**config.mk**
```make
export PLATFORM = ihp-sg13g2
export DESIGN_NAME = i2c_tx_arbiter_flat
export DESIGN_NICKNAME = d
export VERILOG_FILES = /design/src/rtl/i2c_tx_arbiter_if.sv /design/src/rtl/i2c_tx_arbiter.sv /design/src/flat_wrapper.sv
export SDC_FILE = /design/constraint.sdc
export NUM_CORES = 1
export LEC_CHECK = 0
export BUFFER_PORTS_ARGS = -buffer_cell sg13g2_buf_4
export CORE_UTILIZATION = 55
export CTS_BUF_LIST = sg13g2_buf_2 sg13g2_buf_4 sg13g2_buf_8
export DETAILED_ROUTE_END_ITERATION = 10
export GPL_ROUTABILITY_DRIVEN = 0
export GPL_TIMING_DRIVEN = 0
export PLACE_DENSITY = 0.87
export REMOVE_ABC_BUFFERS = 1
export SYNTH_ARGS = -nofsm -noshare
export SYNTH_HDL_FRONTEND = slang
export SYNTH_SLANG_ARGS = --single-unit
export TNS_END_PERCENT = 50
```
**constraint.sdc**
```tcl
create_clock -name clk -period 1.7 [get_ports clk]
set_input_delay 0.17 -clock clk [delete_from_list [all_inputs] [get_ports clk]]
set_output_delay 0.17 -clock clk [all_outputs]
set_load 0.02 [all_outputs]
```
**src/rtl/i2c_tx_arbiter_if.sv**
```systemverilog
// Command bus between the packet arbiter and a byte-level I2C master.
//   m_ready   : master idle/ready; drops low when it takes a command
//   m_start   : command is START followed by m_tx_data (address byte)
//   m_stop    : command is STOP
//   m_i2c_en  : command valid
//   m_tx_data : byte carried by the current command
// Modports: master = arbiter side (issues commands), slave = I2C master side.
interface i2c_tx_arbiter_if;
  logic       m_ready;
  logic       m_start;
  logic       m_stop;
  logic       m_i2c_en;
  logic [7:0] m_tx_data;

  modport master (
    input  m_ready,
    output m_start,
    output m_stop,
    output m_i2c_en,
    output m_tx_data
  );

  modport slave (
    output m_ready,
    input  m_start,
    input  m_stop,
    input  m_i2c_en,
    input  m_tx_data
  );
endinterface

```
**src/rtl/i2c_tx_arbiter.sv**
```systemverilog
// Shares one byte-level I2C master between two packet requesters.
// Round-robin arbitration, payload snapshot at grant, framing as
// START+address, LEN data bytes MSB-first, STOP. Supports abort and a
// per-command watchdog.
// Ports:
//   clk, reset        : clock, synchronous active-high reset
//   req0/req1         : level requests
//   len0/len1         : data byte counts (clamped to MAX_BYTES)
//   pay0/pay1         : payloads, byte k = pay[top-8k -: 8]
//   gnt0/gnt1         : high for the whole transaction of requester i
//   done0/done1       : 1-cycle pulse when packet i finishes
//   abort             : end current packet early with STOP
//   aborted           : pulse coincident with done for aborted packets
//   err_timeout       : pulse when the watchdog drops a transaction
//   busy              : high whenever the FSM is not idle
//   m                 : command bus to the I2C master (master modport)
module i2c_tx_arbiter #(
  parameter int         MAX_BYTES   = 5,
  parameter logic [7:0] SLV_ADDR    = 8'hAA,
  parameter int         TIMEOUT_CYC = 4096
) (
  input  logic                   clk,
  input  logic                   reset,
  input  logic                   req0,
  input  logic                   req1,
  input  logic [2:0]             len0,
  input  logic [2:0]             len1,
  input  logic [8*MAX_BYTES-1:0] pay0,
  input  logic [8*MAX_BYTES-1:0] pay1,
  output logic                   gnt0,
  output logic                   gnt1,
  output logic                   done0,
  output logic                   done1,
  input  logic                   abort,
  output logic                   aborted,
  output logic                   err_timeout,
  output logic                   busy,
  i2c_tx_arbiter_if.master       m
);

  localparam int PAY_W = 8 * MAX_BYTES;
  localparam int WD_W  = $clog2(TIMEOUT_CYC) + 1;

  localparam logic [2:0] IDLE      = 3'd0;
  localparam logic [2:0] CMD_START = 3'd1;
  localparam logic [2:0] CMD_DATA  = 3'd2;
  localparam logic [2:0] CMD_STOP  = 3'd3;
  localparam logic [2:0] WAIT      = 3'd4;
  localparam logic [2:0] DONE      = 3'd5;

  function automatic logic [2:0] clamp_len(input logic [2:0] l);
    return (int'(l) > MAX_BYTES) ? 3'(MAX_BYTES) : l;
  endfunction

  logic [2:0]      state_q, state_d;
  logic            gnt0_q, gnt0_d, gnt1_q, gnt1_d;
  logic            done0_q, done0_d, done1_q, done1_d;
  logic            aborted_q, aborted_d;
  logic            err_timeout_q, err_timeout_d;
  logic            m_start_q, m_start_d, m_stop_q, m_stop_d;
  logic            m_i2c_en_q, m_i2c_en_d;
  logic [7:0]      m_tx_data_q, m_tx_data_d;
  logic            last_grant_q, last_grant_d;
  logic [2:0]      len_q, len_d;
  logic [2:0]      byte_idx_q, byte_idx_d;
  logic            abort_pend_q, abort_pend_d;
  logic            stop_sent_q, stop_sent_d;
  logic [WD_W-1:0] wd_q, wd_d;
  logic [PAY_W-1:0] pay_q, pay_d;

  logic            win;
  logic            active;
  logic [7:0]      cur_byte;

  // Byte selected by byte_idx, MSB-first within the snapshot.
  always_comb begin
    cur_byte = '0;
    for (int k = 0; k < MAX_BYTES; k++) begin
      if (byte_idx_q == 3'(k)) cur_byte = pay_q[PAY_W-1-8*k -: 8];
    end
  end

  assign active = (state_q == CMD_START) || (state_q == CMD_DATA) ||
                  (state_q == CMD_STOP)  || (state_q == WAIT);

  always_comb begin
    state_d       = state_q;
    gnt0_d        = gnt0_q;
    gnt1_d        = gnt1_q;
    done0_d       = 1'b0;
    done1_d       = 1'b0;
    aborted_d     = 1'b0;
    err_timeout_d = 1'b0;
    m_start_d     = m_start_q;
    m_stop_d      = m_stop_q;
    m_i2c_en_d    = m_i2c_en_q;
    m_tx_data_d   = m_tx_data_q;
    last_grant_d  = last_grant_q;
    len_d         = len_q;
    byte_idx_d    = byte_idx_q;
    abort_pend_d  = abort_pend_q;
    stop_sent_d   = stop_sent_q;
    pay_d         = pay_q;
    win           = 1'b0;

    case (state_q)
      IDLE: begin
        if (req0 || req1) begin
          // On a tie the requester that did not win last time goes first.
          win          = (req0 && req1) ? ~last_grant_q : req1;
          gnt0_d       = ~win;
          gnt1_d       = win;
          len_d        = clamp_len(win ? len1 : len0);
          pay_d        = win ? pay1 : pay0;
          byte_idx_d   = '0;
          abort_pend_d = 1'b0;
          stop_sent_d  = 1'b0;
          m_start_d    = 1'b1;
          m_stop_d     = 1'b0;
          m_tx_data_d  = SLV_ADDR;
          // A busy master must go ready before the command is offered.
          m_i2c_en_d   = m.m_ready;
          state_d      = CMD_START;
        end
      end

      CMD_START, CMD_DATA, CMD_STOP: begin
        if (abort && state_q != CMD_STOP) abort_pend_d = 1'b1;
        if (!m_i2c_en_q) begin
          if (m.m_ready) m_i2c_en_d = 1'b1;
        end else if (!m.m_ready) begin
          // Master took the command.
          m_i2c_en_d  = 1'b0;
          m_start_d   = 1'b0;
          m_stop_d    = 1'b0;
          stop_sent_d = (state_q == CMD_STOP);
          state_d     = WAIT;
        end
      end

      WAIT: begin
        if (abort && !stop_sent_q) abort_pend_d = 1'b1;
        if (m.m_ready) begin
          if (stop_sent_q) begin
            done0_d   = gnt0_q;
            done1_d   = gnt1_q;
            aborted_d = abort_pend_q;
            state_d   = DONE;
          end else if (abort_pend_q || abort || byte_idx_q == len_q) begin
            m_stop_d   = 1'b1;
            m_i2c_en_d = 1'b1;
            state_d    = CMD_STOP;
          end else begin
            m_tx_data_d = cur_byte;
            byte_idx_d  = byte_idx_q + 3'd1;
            m_i2c_en_d  = 1'b1;
            state_d     = CMD_DATA;
          end
        end
      end

      DONE: begin
        last_grant_d = gnt1_q;
        gnt0_d       = 1'b0;
        gnt1_d       = 1'b0;
        state_d      = IDLE;
      end

      default: state_d = IDLE;
    endcase

    // Watchdog drops the transaction without a STOP or done pulse.
    if (active && wd_q == WD_W'(TIMEOUT_CYC - 1)) begin
      state_d       = IDLE;
      m_start_d     = 1'b0;
      m_stop_d      = 1'b0;
      m_i2c_en_d    = 1'b0;
      m_tx_data_d   = '0;
      gnt0_d        = 1'b0;
      gnt1_d        = 1'b0;
      done0_d       = 1'b0;
      done1_d       = 1'b0;
      aborted_d     = 1'b0;
      abort_pend_d  = 1'b0;
      err_timeout_d = 1'b1;
      last_grant_d  = gnt1_q;
    end

    if (!active || state_d != state_q) wd_d = '0;
    else                               wd_d = wd_q + WD_W'(1);
  end

  always_ff @(posedge clk) begin
    if (reset) begin
      state_q       <= IDLE;
      gnt0_q        <= 1'b0;
      gnt1_q        <= 1'b0;
      done0_q       <= 1'b0;
      done1_q       <= 1'b0;
      aborted_q     <= 1'b0;
      err_timeout_q <= 1'b0;
      m_start_q     <= 1'b0;
      m_stop_q      <= 1'b0;
      m_i2c_en_q    <= 1'b0;
      m_tx_data_q   <= '0;
      last_grant_q  <= 1'b1;
      len_q         <= '0;
      byte_idx_q    <= '0;
      abort_pend_q  <= 1'b0;
      stop_sent_q   <= 1'b0;
      wd_q          <= '0;
    end else begin
      state_q       <= state_d;
      gnt0_q        <= gnt0_d;
      gnt1_q        <= gnt1_d;
      done0_q       <= done0_d;
      done1_q       <= done1_d;
      aborted_q     <= aborted_d;
      err_timeout_q <= err_timeout_d;
      m_start_q     <= m_start_d;
      m_stop_q      <= m_stop_d;
      m_i2c_en_q    <= m_i2c_en_d;
      m_tx_data_q   <= m_tx_data_d;
      last_grant_q  <= last_grant_d;
      len_q         <= len_d;
      byte_idx_q    <= byte_idx_d;
      abort_pend_q  <= abort_pend_d;
      stop_sent_q   <= stop_sent_d;
      wd_q          <= wd_d;
    end
  end

  // Payload snapshot is pure data; it is only consumed after a grant loads it.
  always_ff @(posedge clk) begin
    pay_q <= pay_d;
  end

  assign gnt0        = gnt0_q;
  assign gnt1        = gnt1_q;
  assign done0       = done0_q;
  assign done1       = done1_q;
  assign aborted     = aborted_q;
  assign err_timeout = err_timeout_q;
  assign busy        = (state_q != IDLE);
  assign m.m_start   = m_start_q;
  assign m.m_stop    = m_stop_q;
  assign m.m_i2c_en  = m_i2c_en_q;
  assign m.m_tx_data = m_tx_data_q;

endmodule
```
**src/flat_wrapper.sv**
```systemverilog
// flat-port wrapper written by rule: the top's interface ports become plain ports
module i2c_tx_arbiter_flat 
#(
  parameter int         MAX_BYTES   = 5,
  parameter logic [7:0] SLV_ADDR    = 8'hAA,
  parameter int         TIMEOUT_CYC = 4096
)
  (clk, reset, req0, req1, len0, len1, pay0, pay1, gnt0, gnt1, done0, done1, abort, aborted, err_timeout, busy, m_m_ready, m_m_start, m_m_stop, m_m_i2c_en, m_m_tx_data);
  i2c_tx_arbiter_if m_i ();
  input  logic clk;
  input  logic reset;
  input  logic req0;
  input  logic req1;
  input  logic [2:0] len0;
  input  logic [2:0] len1;
  input  logic [8*MAX_BYTES-1:0] pay0;
  input  logic [8*MAX_BYTES-1:0] pay1;
  output logic gnt0;
  output logic gnt1;
  output logic done0;
  output logic done1;
  input  logic abort;
  output logic aborted;
  output logic err_timeout;
  output logic busy;
  input wire logic [$bits(m_i.m_ready)-1:0] m_m_ready;
  output wire logic [$bits(m_i.m_start)-1:0] m_m_start;
  output wire logic [$bits(m_i.m_stop)-1:0] m_m_stop;
  output wire logic [$bits(m_i.m_i2c_en)-1:0] m_m_i2c_en;
  output wire logic [$bits(m_i.m_tx_data)-1:0] m_m_tx_data;
  assign m_i.m_ready = m_m_ready;
  assign m_m_start = m_i.m_start;
  assign m_m_stop = m_i.m_stop;
  assign m_m_i2c_en = m_i.m_i2c_en;
  assign m_m_tx_data = m_i.m_tx_data;
  i2c_tx_arbiter #(.MAX_BYTES(MAX_BYTES), .SLV_ADDR(SLV_ADDR), .TIMEOUT_CYC(TIMEOUT_CYC)) u_core (.clk(clk), .reset(reset), .req0(req0), .req1(req1), .len0(len0), .len1(len1), .pay0(pay0), .pay1(pay1), .gnt0(gnt0), .gnt1(gnt1), .done0(done0), .done1(done1), .abort(abort), .aborted(aborted), .err_timeout(err_timeout), .busy(busy), .m(m_i));
endmodule
```
# Word-level counts from Yosys, hierarchy flattened
# Index checks and enable logic that the tools add are counted.
dict set report totals {
  latch_bits 0
  ram_bits 0
  input_bits 92
  elab_cells 134
  ff_bits 82
  output_inout_bits 18
  memories 0
  rom_bits 0
}
dict set report op_classes {
  reduce_logical 32
  shifts 0
  n_mux 54
  bitwise_logic 5
  mul 0
  n_div 0
  n_eq_ne 22
  add_sub_neg 2
  n_lt_le_gt_ge 1
}
# operator count
set op_table {}
lappend op_table {{$mux W8} 9}
lappend op_table {{$mux W40} 1}
lappend op_table {{$mux W3} 12}
lappend op_table {{$mux W1} 22}
lappend op_table {{$pmux W8 S2} 1}
lappend op_table {{$add A13 B1 Y13 const B} 1}
lappend op_table {{$eq A13 B12 Y1 const B} 1}
lappend op_table {{$eq A3 B2 Y1 const B} 4}
lappend op_table {{$ne A2 B2 Y1 const B} 6}
lappend op_table {{$reduce_and A4 Y1} 3}
lappend op_table {{$eq A3 B3 Y1 const B} 3}
lappend op_table {{$pmux W1 S3} 3}
lappend op_table {{$pmux W3 S3} 1}
lappend op_table {{$pmux W1 S2} 4}
lappend op_table {{$reduce_bool A2 Y1} 4}
lappend op_table {{$logic_or A1 B1 Y1} 7}
lappend op_table {{$reduce_and A7 Y1} 1}
lappend op_table {{$eq A3 B1 Y1 const B} 2}
lappend op_table {{$logic_not A3 Y1} 2}
lappend op_table {{$ne A2 B1 Y1 const B} 3}
lappend op_table {{$pmux W3 S2} 1}
lappend op_table {{$reduce_bool A3 Y1} 2}
lappend op_table {{$not A1 Y1} 5}
lappend op_table {{$reduce_and A5 Y1} 1}
lappend op_table {{11 further kinds} 17}

# Logic depth before layout (Yosys ltp)
# Gate-level depths: netlist of run 1.
dict set report logic_depth {
  ltp_word 10
  ltp_mapped 10
  ltp_nobuf 6
}

# Worst setup path before layout of run 1
# Ideal clock, no wire load.
dict set report synth_path {
  path_type {reg-to-reg}
  start {reg u_core.wd_q[0]}
  end {reg u_core.wd_q[10]}
  required_time_ns 1.571
  setup_ns 0.129
  synth_period_minus_slack_ns 1.337
  arrival_time_ns 1.208
  path_slack_ns 0.363
  path_stages_with_launch 11
  path_buffers 4
  path_cell_list {dfrbpq_1 -> and4_1 -> buf_8 -> nand4_1 -> or3_1 -> buf_4 -> and3_1 -> a221oi_1 -> buf_4 -> buf_16 -> nor4_2}
}
dict set report synth_between {
  elab_chain_cells 6
  elab_cells_between_ends 7
  classes_between {1 x add/sub; 2 x eq/ne; 1 x mux; 3 x reduce/logical}
}
# item line
set synth_rtl {}
lappend synth_rtl {{start: declaration} i2c_tx_arbiter.sv:68} ;# logic [WD_W-1:0] wd_q, wd_d;
lappend synth_rtl {{start signal: assignment} i2c_tx_arbiter.sv:229} ;# wd_q <= wd_d;
lappend synth_rtl {{$eq A13 B12 Y1} i2c_tx_arbiter.sv:173} ;# if (active && wd_q == WD_W'(TIMEOUT_CYC - 1)) begin
lappend synth_rtl {{$logic_and A1 B1 Y1} i2c_tx_arbiter.sv:173}
lappend synth_rtl {{$mux W3} i2c_tx_arbiter.sv:173}
lappend synth_rtl {{$ne A3 B3 Y1} i2c_tx_arbiter.sv:189} ;# if (!active || state_d != state_q) wd_d = '0;
lappend synth_rtl {{$logic_or A1 B1 Y1} i2c_tx_arbiter.sv:189}
lappend synth_rtl {{$reduce_or A2 Y1 (no source line)} --}
# Parallel ways exist; a longest one is shown, timed or not.
# A chain may end at the register's enable or synchronous reset.

# Final worst setup path of run 1
dict set report layout_path {
  start {reg u_core.wd_q[0]}
  end {reg u_core.wd_q[3]}
}
# The elaborated chain is that of the path after synthesis.

==> run_results.csv, run 1 <==
group,metric,value,unit
yosys,synthTopCellsByCount,"95 x mux2_1, 82 x dfrbpq_1, 29 x nor2_1, 22 x a21oi_1, 22 x o21ai_1",
sta,fin_setup_tns,0,ns
cells_and_area,drive_gt1_frac,0.2489,
routing,via_per_inst,5.688,
setup_path,cp.required,1.88,ns
die,initial_core_util,0.5658,
sta,slew_headroom,0.8902,
sta,max_freq,0.6227,GHz
clock_tree,cts-root-buf,"buf_4",
setup_path,crit_type,"reg -> reg",
cells_and_area,nets,747,
setup_path,slowest_delay,0.25,ns
die,coreArea,14980,sq um
outcome,violations,"max-fanout violations",
sta,rsz0062_at_grt,"false",
cells_and_area,final_util,0.7387,
sta,finalMaxSlewViolations,0,
power_and_ir_drop,max-vdd-ir-drop,4.495,mV
routing,wl_per_cell,25.40,microns
placement,dp.cells,627,
cells_and_area,final_cells,667,
grt,antenna_found_initial,0,
yosys,syn_avg_cell_area,19.48,sq um
cells_and_area,fin_area,11070,sq um
yosys,synth_top_area_frac,0.4740,
setup_path,worstRegToRegCells,9,
clock_tree,cts_buffer_depth,2,
clock_tree,insertion_delay,0.33,ns
routing,drc,0,
yosys,synthFlopType,"dfrbpq_1",
yosys,yosysUniqueCellTypes,38,
sta,clock_skew,0.002259,ns
yosys,syn_area,8475,sq um
yosys,ys_ff_latch,82,
routing,drt_iter0_drc,192,
cells_and_area,area_growth,30.57,%
die,core.rowCount,32,
yosys,yosysSeqAreaShare,0.4740,
setup_path,end_kind,"flop",
die,die-area,25320,sq um
cells_and_area,antenna_cells,0,
sta,drv_fanout,1,
yosys,syn_inst,435,
routing,firstDrtPassIters,4,
grt,grt_pass1_wl,26340,microns
yosys,yosys.area.top_type,"dfrbpq_1",
sta,worst_pin_slew,0.2752,ns
sta,hold_viol,0,
power_and_ir_drop,power_density,444.5,nW/um^2
placement,placed_cell_area,10450,sq um
min_path,hold_path_depth,3,
clock_tree,clkTransAtPathRegs,0.03,ns
clock_tree,numCtsBuffers,17,
setup_path,worstSetupStartpointType,"flop",
setup_path,crit_slowest_cell,"and4_2",
clock_tree,cts.htree.levels,4,
placement,dp_hpwl,13570,microns
sta,final-setup-viol-count,0,
sta,timing.final.crit_period,1.606,ns
routing,drtAntennaViolNets,0,
clock_tree,cts_hold_buf,0,
cells_and_area,fillers,621,
power_and_ir_drop,p_leak,0.3327,uW
routing,wl,16940,microns
die,die_h,159.1,microns
placement,io_buffers,109,
yosys,yosys_warnings,1,
clock_tree,cts_tree,"built",
sta,period_share,0.9447,
yosys,synthTopCellsByArea,"dfrbpq_1 47%, mux2_1 20%, nor2_1 2.5%",
clock_tree,cts.sinks,82,
die,fp.dieW,159.1,microns
die,nWellTaps,0,
grt,first_global_vias,3926,
setup_path,critPathArrivalTime,1.79,ns
min_path,hold_path.class,"in -> reg",
yosys,yosysMostFrequentCell,"mux2_1",
die,pin_count,110,
flow_run,maxCapViolCount,0,
grt,grtUsageTotal,0.09037,
grt,grt_max_degree,17,
outcome,status,"complete, but fails checks",
setup_path,crit_fanout,8,
grt,grt-ovfl-total,0,
setup_path,cp_cell_sequence,"and4_2 -> nand4_1 -> or3_1 -> buf_1 -> nor2_2 -> a221oi_1 -> buf_2 -> buf_4 -> nor4_1",
routing,vias,3794,
-- state kept, by name (all words and copies together) (netlist names) --
register and count:
u_core.gnt1 1, u_core.wd_q 13, u_core.len_q 3, u_core.state_q 3, u_core.err_timeout 1, u_core.m.m_start 1
u_core.last_grant_q 1, u_core.aborted 1, u_core.pay_q 40, u_core.byte_idx_q 3, u_core.done1 1, u_core.m.m_tx_data 8
u_core.gnt0 1, u_core.abort_pend_q 1, u_core.m.m_i2c_en 1, u_core.m.m_stop 1, u_core.done0 1, u_core.stop_sent_q 1
-- kinds of logic (layout without fill, tap and decap cells) --
logic type,Yosys count,in the layout,share of synthesized area
other,1,82,0.0008564
DFF,82,82,0.4740
buffers and inverters,51,202,0.06487
muxes,97,97,0.2124
xor gates and xnor gates,14,14,0.02398
and+or+nand+nor,127,127,0.1497
AOI/OAI and AO/OA,63,63,0.07424
-- path summary, 6_finish.rpt --
check / startpoint / end / slack (ns)
setup / recovery: u_core.wd_q[0]$_SDFF_PP0_ / u_core.wd_q[3]$_SDFF_PP0_ / 0.09
hold / removal: m_m_ready / u_core.m.m_i2c_en$_SDFFE_PP0P_ / 0.04
setup reg to reg: u_core.wd_q[0]$_SDFF_PP0_ / u_core.wd_q[3]$_SDFF_PP0_ / 0.09
hold reg to reg: u_core.gnt0$_SDFFE_PP0P_ / u_core.done0$_SDFF_PP0_ / 0.29
-- critical path: cells and delay by family (launching register included) --
family                 cells  cell delay [ns]
AOI/OAI and AO/OA          1             0.08
DFF                        1             0.24
buffers and inverters      3             0.33
and+or+nand+nor            5             0.83
-- stage by stage --
| step | worst slack, ns | hold WS (ns) | power (uW) |
|---|---|---|---|
| floorplan | -0.6237 | 0.2227 | 3425 |
| detailed placement | -0.2792 | 0.2869 | 3665 |
| CTS | 0.01110 | 0.02467 | 4920 |
| finish | 0.09405 | 0.04212 | 4919 |
| global route | 0.0008353 | 0.02100 | 5104 |
| global placement | -1.181 | 0.2809 | 3674 |
-- cells in the final DEF (no fill, tap or decap), types with 7 or more instances in the layout --
| master | instances |
|---|---|
| a21oi_1 | 22 |
| a22oi_1 | 11 |
| buf_1 | 29 |
| buf_2 | 12 |
| buf_4 | 114 |
| buf_8 | 17 |
| dfrbpq_1 | 82 |
| inv_1 | 29 |
| mux2_1 | 95 |
| nand2_1 | 18 |
| nand2b_1 | 7 |
| nor2_1 | 28 |
| nor2b_1 | 7 |
| nor3_1 | 14 |
| nor4_2 | 9 |
| o21ai_1 | 22 |
| tiehi | 82 |
| xor2_1 | 8 |
-- layout make-up --
| type | count | area, sq um | share of cell area |
|---|---|---|---|
| sequential | 82 | 4017 | 0.3630 |
| multi-input combinational | 301 | 3914 | 0.3537 |
| inverter | 16 | 88.91 | 0.008034 |
| tie | 82 | 595.1 | 0.05378 |
| clock buffer | 17 | 391.9 | 0.03542 |
| timing repair buffer | 155 | 1983 | 0.1792 |
| clock inverter | 14 | 76.20 | 0.006886 |
-- report_power, final --
group	internal, uW	switching (uW)	total (uW)
Clock	734	516	1250
Sequential	2880	82.8	2960
Combinational	417	290	707
-- layer usage --
layer,global-route usage,vias up,wire [microns]
Metal3,0.1323,125,6986
Metal4,0.004264,2,789
Metal5,0,-,8
Metal2,0.2382,1690,9157
Metal1,-,1977,-
-- repair_timing --
action / 4_1_cts / 5_1_grt
gates resized for setup: 12 / 14
setup endpoints to repair: 43 / 40
setup buffers: 2 / 8
pin swaps: 2 / 6
hold endpoints to repair: 0 / 0
Power figures use the tool's default switching activity.
==> run 2, diff against run 1 <==
--- a/config.mk
+++ b/config.mk
@@ -6,12 +6,13 @@
 export NUM_CORES = 1
 export LEC_CHECK = 0
 export BUFFER_PORTS_ARGS = -buffer_cell sg13g2_buf_4
-export CORE_UTILIZATION = 55
+export CELL_PAD_IN_SITES_DETAIL_PLACEMENT = 2
+export CELL_PAD_IN_SITES_GLOBAL_PLACEMENT = 2
+export CORE_UTILIZATION = 39
 export CTS_BUF_LIST = sg13g2_buf_2 sg13g2_buf_4 sg13g2_buf_8
 export DETAILED_ROUTE_END_ITERATION = 10
 export GPL_ROUTABILITY_DRIVEN = 0
-export GPL_TIMING_DRIVEN = 0
-export PLACE_DENSITY = 0.87
+export PLACE_DENSITY = 0.9
 export REMOVE_ABC_BUFFERS = 1
 export SYNTH_ARGS = -nofsm -noshare
 export SYNTH_HDL_FRONTEND = slang
==> run 2 against run 1 <==
The run still ends with max-fanout violations unresolved; critical path depth fell by 1; fmax rose by 1.5%; sequential share of layout area rose by 0.14 points; highest routed layer unchanged; total power rose by 1.1%; register-to-register slack improved by 0.02 ns; die area rose by 31%; worst setup slack improved by 0.023 ns; worst hold slack improved by 0.10 ns; clock power barely moved; count of clock-buffer cells in the layout did not move; global-route usage fell by 0.86 points; wire length rose by 17%.
==> run_results.csv, run 2 (synthesized netlist as in run 1, its figures left out) <==
group,metric,value,unit
outcome,status,"complete, but fails checks",
outcome,violations,"max-fanout violations",
setup_path,cp_common_cell,"buf_2",
setup_path,cp_num_buf_inv,2,
grt,first_global_vias,4311,
die,die-area,33280,sq um
setup_path,crit_type,"reg -> reg",
power_and_ir_drop,p_leak,0.6868,uW
setup_path,critPathArrivalTime,1.66,ns
routing,dr_wl_metal4,315,microns
routing,via_per_inst,5.719,
clock_tree,cts_buffer_depth,2,
routing,vias,3803,
cells_and_area,largest_register_ffs,40,
clock_tree,numCtsBuffers,17,
setup_path,reg2reg_from,"u_core.wd_q[0]$_SDFF_PP0_",
clock_tree,cts-root-buf,"buf_8",
die,initial_core_util,0.4017,
grt,grt_max_degree,17,
sta,setup_slack,0.1175,ns
clock_tree,clkTransAtPathRegs,0.03,ns
grt,grt-ovfl-total,0,
cells_and_area,layout_common_cells,"110 x buf_4, 95 x mux2_1, 82 x dfrbpq_1, 82 x tiehi, 33 x buf_1",
setup_path,crit_fanout,7,
grt,grtUsageTotal,0.08181,
sta,finalMaxSlewViolations,0,
routing,routed-wl-metal3,8008,microns
die,coreArea,21100,sq um
routing,firstDrtPassIters,4,
setup_path,cp_cell_sequence,"and4_1 -> nand4_1 -> or3_1 -> nor2_2 -> a221oi_1 -> buf_2 -> buf_2 -> nor4_1",
routing,drt_iter0_drc,188,
sta,period_share,0.9309,
clock_tree,cts.htree.levels,4,
placement,placed_cell_area,10520,sq um
cells_and_area,nets,745,
sta,rsz0062_at_grt,"false",
flow_run,maxCapViolCount,0,
clock_tree,cts_tree,"built",
setup_path,critPathLaunch,"u_core.wd_q[0]$_SDFF_PP0_",
die,fp.dieW,182.4,microns
setup_path,worstSetupStartpointType,"flop",
die,die_h,182.4,microns
sta,hold_ws,0.1449,ns
setup_path,cp.required,1.78,ns
sta,timing.final.crit_period,1.582,ns
sta,final-setup-viol-count,0,
die,nWellTaps,0,
sta,worst_pin_slew,0.2839,ns
cells_and_area,antenna_cells,0,
die,core.rowCount,38,
routing,wl_metal2,11480,microns
setup_path,slowest_delay,0.27,ns
routing,wl_per_cell,29.81,microns
clock_tree,insertion_delay,0.23,ns
sta,slew_headroom,0.8868,
cells_and_area,fillers,1297,
grt,antenna_found_initial,0,
sta,hold_viol,0,
cells_and_area,fin_area,11020,sq um
min_path,hold_path.class,"in -> reg",
cells_and_area,final_util,0.5225,
power_and_ir_drop,power_density,451.1,nW/um^2
sta,fin_setup_tns,0,ns
sta,drv_fanout,1,
placement,pre_cts_slack,0.09522,ns
cells_and_area,regMostFlops,"u_core.pay_q",
routing,drc,0,
placement,io_buffers,109,
routing,wl,19830,microns
cells_and_area,layout_commonest_cell,"buf_4",
placement,dp_hpwl,15580,microns
sta,clock_skew,0.003487,ns
cells_and_area,drive_gt1_frac,0.2361,
power_and_ir_drop,max-vdd-ir-drop,17.69,mV
sta,max_freq,0.6319,GHz
die,pin_count,110,
cells_and_area,area_growth,30.08,%
setup_path,crit_slowest_cell,"and4_1",
setup_path,crit_family,"simple AND/OR/NAND/NOR gates",
grt,grt_pass1_wl,30750,microns
routing,drtAntennaViolNets,0,
setup_path,end_kind,"flop",
clock_tree,cts.sinks,82,
min_path,min_from,"m_m_ready",
-- run 2: cell types whose count changed in the layout (fill, tap and decap cells not counted), sizes merged --
cell	previous run	this run
buf	172	170
-- run 2: per-stage QoR --
step | power (uW) | instances
after global placement | 3661 | 632
after floorplan | 3425 | 481
after CTS | 5002 | 663
after detailed placement | 3698 | 632
after global routing | 5166 | 665
final | 4973 | 665
-- run 2: metal layers --
layer	track usage	share of wire	vias up
Metal4	0.001216	0.016	3
Metal2	0.2183	0.58	1779
Metal5	0	0.0012	-
Metal1	-	-	1974
Metal3	0.1192	0.40	47
-- run 2: worst register-to-register path, stage by stage (launching register included) --
cell and delay, ns:
dfrbpq_1 0.24, and4_1 0.27, nand4_1 0.15, or3_1 0.23
nor2_2 0.06, a221oi_1 0.07, buf_2 0.12, buf_2 0.13
nor4_1 0.17
-- run 2: repair_timing --
| action | CTS | global route |
|---|---|---|
| setup endpoints to repair | 0 | 24 |
| hold buffers | 0 | 0 |
| setup buffers | 0 | 2 |
| resized for setup | 0 | 4 |
| endpoints found under the hold margin | 0 | 0 |
-- run 2: final cells by class --
cell class,instances,area (sq um),area share
Sequential cell,82,4017,0.3644
Multi-Input combinational cell,301,3906,0.3543
Timing Repair Buffer,153,1941,0.1761
Tie cell,82,595.1,0.05398
Clock buffer,17,401.0,0.03637
Inverter,16,87.09,0.007900
Clock inverter,14,76.20,0.006912
-- run 2: final timing paths --
path	to	slack (ns)	depth (start not counted)
worst max-delay path	u_core.wd_q[1]$_SDFF_PP0_	0.12	8
worst min-delay path	u_core.m.m_i2c_en$_SDFFE_PP0P_	0.14	3
worst max register to register	u_core.wd_q[1]$_SDFF_PP0_	0.12	8
worst min register to register	u_core.aborted$_SDFF_PP0_	0.29	1
-- run 2: power breakdown --
| part | internal [uW] | switching [uW] |
|---|---|---|
| logic | 415 | 304 |
| registers | 2880 | 96.1 |
| clock network | 752 | 524 |
==> run 3, diff against run 2 <==
--- a/config.mk
+++ b/config.mk
@@ -5,14 +5,15 @@
 export SDC_FILE = /design/constraint.sdc
 export NUM_CORES = 1
 export LEC_CHECK = 0
+export ABC_AREA = 1
 export BUFFER_PORTS_ARGS = -buffer_cell sg13g2_buf_4
 export CELL_PAD_IN_SITES_DETAIL_PLACEMENT = 2
 export CELL_PAD_IN_SITES_GLOBAL_PLACEMENT = 2
-export CORE_UTILIZATION = 39
+export CORE_UTILIZATION = 35
 export CTS_BUF_LIST = sg13g2_buf_2 sg13g2_buf_4 sg13g2_buf_8
 export DETAILED_ROUTE_END_ITERATION = 10
 export GPL_ROUTABILITY_DRIVEN = 0
-export PLACE_DENSITY = 0.9
+export PLACE_DENSITY = 0.89
 export REMOVE_ABC_BUFFERS = 1
 export SYNTH_ARGS = -nofsm -noshare
 export SYNTH_HDL_FRONTEND = slang
==> constraint.sdc (replaced) <==
create_clock -name clk -period 1.7 [get_ports clk]
set_input_delay 0.17 -clock clk [delete_from_list [all_inputs] [get_ports clk]]
set_output_delay 0.17 -clock clk [all_outputs]
set_load 0.01 [all_outputs]
==> run 3 against run 2 <==
The flow finishes with violations (max-fanout violations, negative setup slack); critical path depth is 7 higher; sequential share of layout area increased by 0.74 points; non-clock buffer count up 28.
==> run_results.csv, run 3 <==
group,metric,value,unit
outcome,status,"complete, but fails checks",
outcome,violations,"max-fanout violations, negative setup slack",
cells_and_area,largest_register_ffs,40,
setup_path,critPathArrivalTime,1.91,ns
cells_and_area,nets,864,
sta,setup_slack,-0.1032,ns
clock_tree,numCtsBuffers,17,
min_path,min_from,"reset",
grt,grtUsageTotal,0.08849,
yosys,yosys_warnings,1,
setup_path,crit_type,"reg -> reg",
power_and_ir_drop,p_comb_frac,0.138,
yosys,synthTopCellsByCount,"82 x dfrbpq_1, 74 x inv_1, 72 x nand2_1, 65 x a21oi_1, 54 x a22oi_1",
die,nWellTaps,0,
routing,drt_iter0_drc,175,
die,coreArea,21940,sq um
clock_tree,clkTransAtPathRegs,0.03,ns
power_and_ir_drop,power_switching,1020,uW
die,pin_count,110,
routing,drc,0,
sta,max_freq,0.5546,GHz
clock_tree,cts.htree.levels,4,
routing,wl_per_cell,28.33,microns
yosys,syn_area,7782,sq um
yosys,yosysMostFrequentCell,"dfrbpq_1",
power_and_ir_drop,power.internal,3916,uW
power_and_ir_drop,max-vdd-ir-drop,6.235,mV
sta,period_share,1.061,
sta,worst_pin_slew,0.4218,ns
routing,drtAntennaViolNets,0,
setup_path,cp_cell_sequence,"nand2_2 -> nor3_2 -> nand3_1 -> nor3_2 -> nand3_1 -> nor3_2 -> nand3_1 -> buf_2 -> nand2_2 -> nand2_2 -> nand2_2 -> nand3_1 -> buf_4 -> buf_8 -> nor2b_2",
cells_and_area,layout_common_cells,"111 x buf_4, 85 x inv_1, 82 x tiehi",
die,die_h,184.1,microns
min_path,hold_end,"u_core.len_q[1]$_SDFFE_PP0P_",
die,die-area,33900,sq um
sta,final-setup-viol-count,13,
sta,timing.final.crit_period,1.803,ns
cells_and_area,final_cells,784,
yosys,yosysSeqAreaShare,0.5163,
yosys,syn_inst,519,
cells_and_area,layout_commonest_cell,"buf_4",
yosys,syn_avg_cell_area,14.99,sq um
setup_path,worstSetupStartpointType,"flop",
power_and_ir_drop,p_seq_frac,0.598,
sta,drv_fanout,1,
yosys,synthTopCellsByArea,"dfrbpq_1 52%, a21oi_1 7.6%, a22oi_1 7.5%",
grt,antenna_found_initial,0,
routing,vias,4254,
cells_and_area,final_util,0.4931,
setup_path,cp.required,1.81,ns
setup_path,r2r_setup_slack,-0.10,ns
routing,via_per_inst,5.426,
die,initial_core_util,0.3548,
sta,hold_viol,0,
setup_path,crit_fanout,6,
cells_and_area,area_growth,38.98,%
min_path,hold_path_depth,2,
routing,wl,22210,microns
routing,firstDrtPassIters,4,
clock_tree,cts.sinks,82,
sta,slew_headroom,0.8318,
yosys,ys_ff_latch,82,
grt,grt-ovfl-total,0,
sta,rsz0062_at_grt,"true",
placement,dp.cells,729,
yosys,synth_top_area_frac,0.5163,
clock_tree,insertion_delay,0.23,ns
clock_tree,cts_tree,"built",
clock_tree,cts-root-buf,"buf_8",
setup_path,reg2reg_from,"u_core.wd_q[0]$_SDFF_PP0_",
yosys,yosys.area.top_type,"dfrbpq_1",
grt,grt_max_degree,17,
die,fp.dieW,184.1,microns
power_and_ir_drop,power_density,456.5,nW/um^2
setup_path,crit_slowest_cell,"dfrbpq_2",
grt,first_global_vias,4766,
clock_tree,cts_hold_buf,0,
clock_tree,cts_buffer_depth,2,
placement,io_buffers,109,
grt,grt_pass1_wl,33910,microns
placement,dp_hpwl,17110,microns
yosys,synthFlopType,"dfrbpq_1",
cells_and_area,regMostFlops,"u_core.pay_q",
yosys,yosysUniqueCellTypes,27,
power_and_ir_drop,clkPwrFrac,0.264,
sta,clock_skew,0.004346,ns
sta,finalMaxSlewViolations,0,
setup_path,worstRegToRegCells,15,
cells_and_area,drive_gt1_frac,0.2117,
power_and_ir_drop,p_sw_frac,0.2066,
setup_path,r2r-end,"u_core.wd_q[11]$_SDFF_PP0_",
cells_and_area,antenna_cells,0,
flow_run,maxCapViolCount,0,
power_and_ir_drop,p_leak,0.7331,uW
setup_path,slowest_delay,0.20,ns
min_path,hold_path.class,"in -> reg",
die,core.rowCount,39,
setup_path,end_kind,"flop",
==> run 3: cell types whose count changed in the layout (fill, tap and decap cells not counted), sizes merged, moves of 9 or more <==
cell,before,now
a21oi,22,65
a22oi,11,54
buf,170,198
inv,30,89
mux2,95,2
nand2,19,76
nand3,4,20
nor2,34,43
nor2b,7,16
nor4,13,2
o21ai,22,13
==> run 3: area by class of cell <==
| class | instances | area, sq um |
|---|---|---|
| clock buffer | 17 | 401.0 |
| clock inverter | 14 | 76.20 |
| fill | 1476 | 11120 |
| inverter | 75 | 415.5 |
| timing repair buffer | 181 | 2183 |
| sequential | 82 | 4021 |
| tie | 82 | 595.1 |
| multi-input combinational | 333 | 3124 |
==> run 3: per-stage QoR <==
| step | hold slack [ns] | worst slack [ns] | setup TNS (ns) | instance area (sq um) | power (uW) |
|---|---|---|---|---|---|
| floorplan | 0.2227 | -0.6192 | -20.22 | 8118 | 3288 |
| global placement | 0.2843 | 0.05548 | 0 | 10050 | 3588 |
| detailed placement | 0.2912 | -0.08646 | -0.6605 | 10050 | 3626 |
| CTS | 0.09898 | 0.001390 | 0 | 10600 | 4943 |
| global route | 0.09346 | -0.1962 | -2.857 | 10820 | 5150 |
| finish | 0.1090 | -0.1032 | -1.210 | 10820 | 4937 |
==> run 3: how the worst max path moves through the flow <==
stage,startpoint,end,slack (ns),depth (start not counted)
global placement,u_core.wd_q[0]$_SDFF_PP0_,u_core.wd_q[9]$_SDFF_PP0_,0.06,13
finish,u_core.wd_q[0]$_SDFF_PP0_,u_core.wd_q[11]$_SDFF_PP0_,-0.10,15
detailed placement,u_core.wd_q[0]$_SDFF_PP0_,u_core.wd_q[10]$_SDFF_PP0_,-0.09,13
floorplan,u_core.state_q[2]$_SDFF_PP0_,u_core.wd_q[0]$_SDFF_PP0_,-0.62,10
global route,u_core.wd_q[0]$_SDFF_PP0_,u_core.wd_q[11]$_SDFF_PP0_,-0.20,15
CTS,u_core.wd_q[0]$_SDFF_PP0_,u_core.wd_q[7]$_SDFF_PP0_,0.001,13
==> run 3: timing repair <==
action	4_1_cts	5_1_grt
endpoints found under the setup margin	16	36
gates resized for setup	3	20
setup buffers	9	15
pin swaps	6	12
==> run 3: metal layers <==
| metal | vias to the layer above | track usage | routed length [microns] |
|---|---|---|---|
| Metal5 | - | 0 | 0 |
| Metal4 | 0 | 0 | 180 |
| Metal2 | 1983 | 0.2281 | 12610 |
| Metal3 | 36 | 0.1358 | 9419 |
| Metal1 | 2235 | - | - |
==> run 3: critical path, delay by kind of cell (launching register included) <==
family                 cells  cell delay, ns
flip-flops                 1            0.20
AND/OR/NAND/NOR           12            1.17
buffers and inverters      3            0.31
==> run 3: power groups by stage <==
stage | Combinational [uW] | Clock, uW | Sequential [uW]
floorplan | 343 | 0 | 2950
CTS | 663 | 1330 | 2950
global placement | 625 | 0 | 2960
finish | 683 | 1300 | 2950
detailed placement | 653 | 0 | 2970
global route | 767 | 1420 | 2970
==> run 3: kinds of logic (layout without fill, tap and decap cells) <==
family,after synthesis,in the layout,share of synthesized area
AND/OR/NAND/NOR,188,188,0.2064
AO/OA/AOI/OAI,133,133,0.1679
buffers and inverters,103,287,0.08512
flip-flops,82,82,0.5163
XOR/XNOR,10,10,0.01866
multiplexers,2,2,0.004664
other,1,82,0.0009329
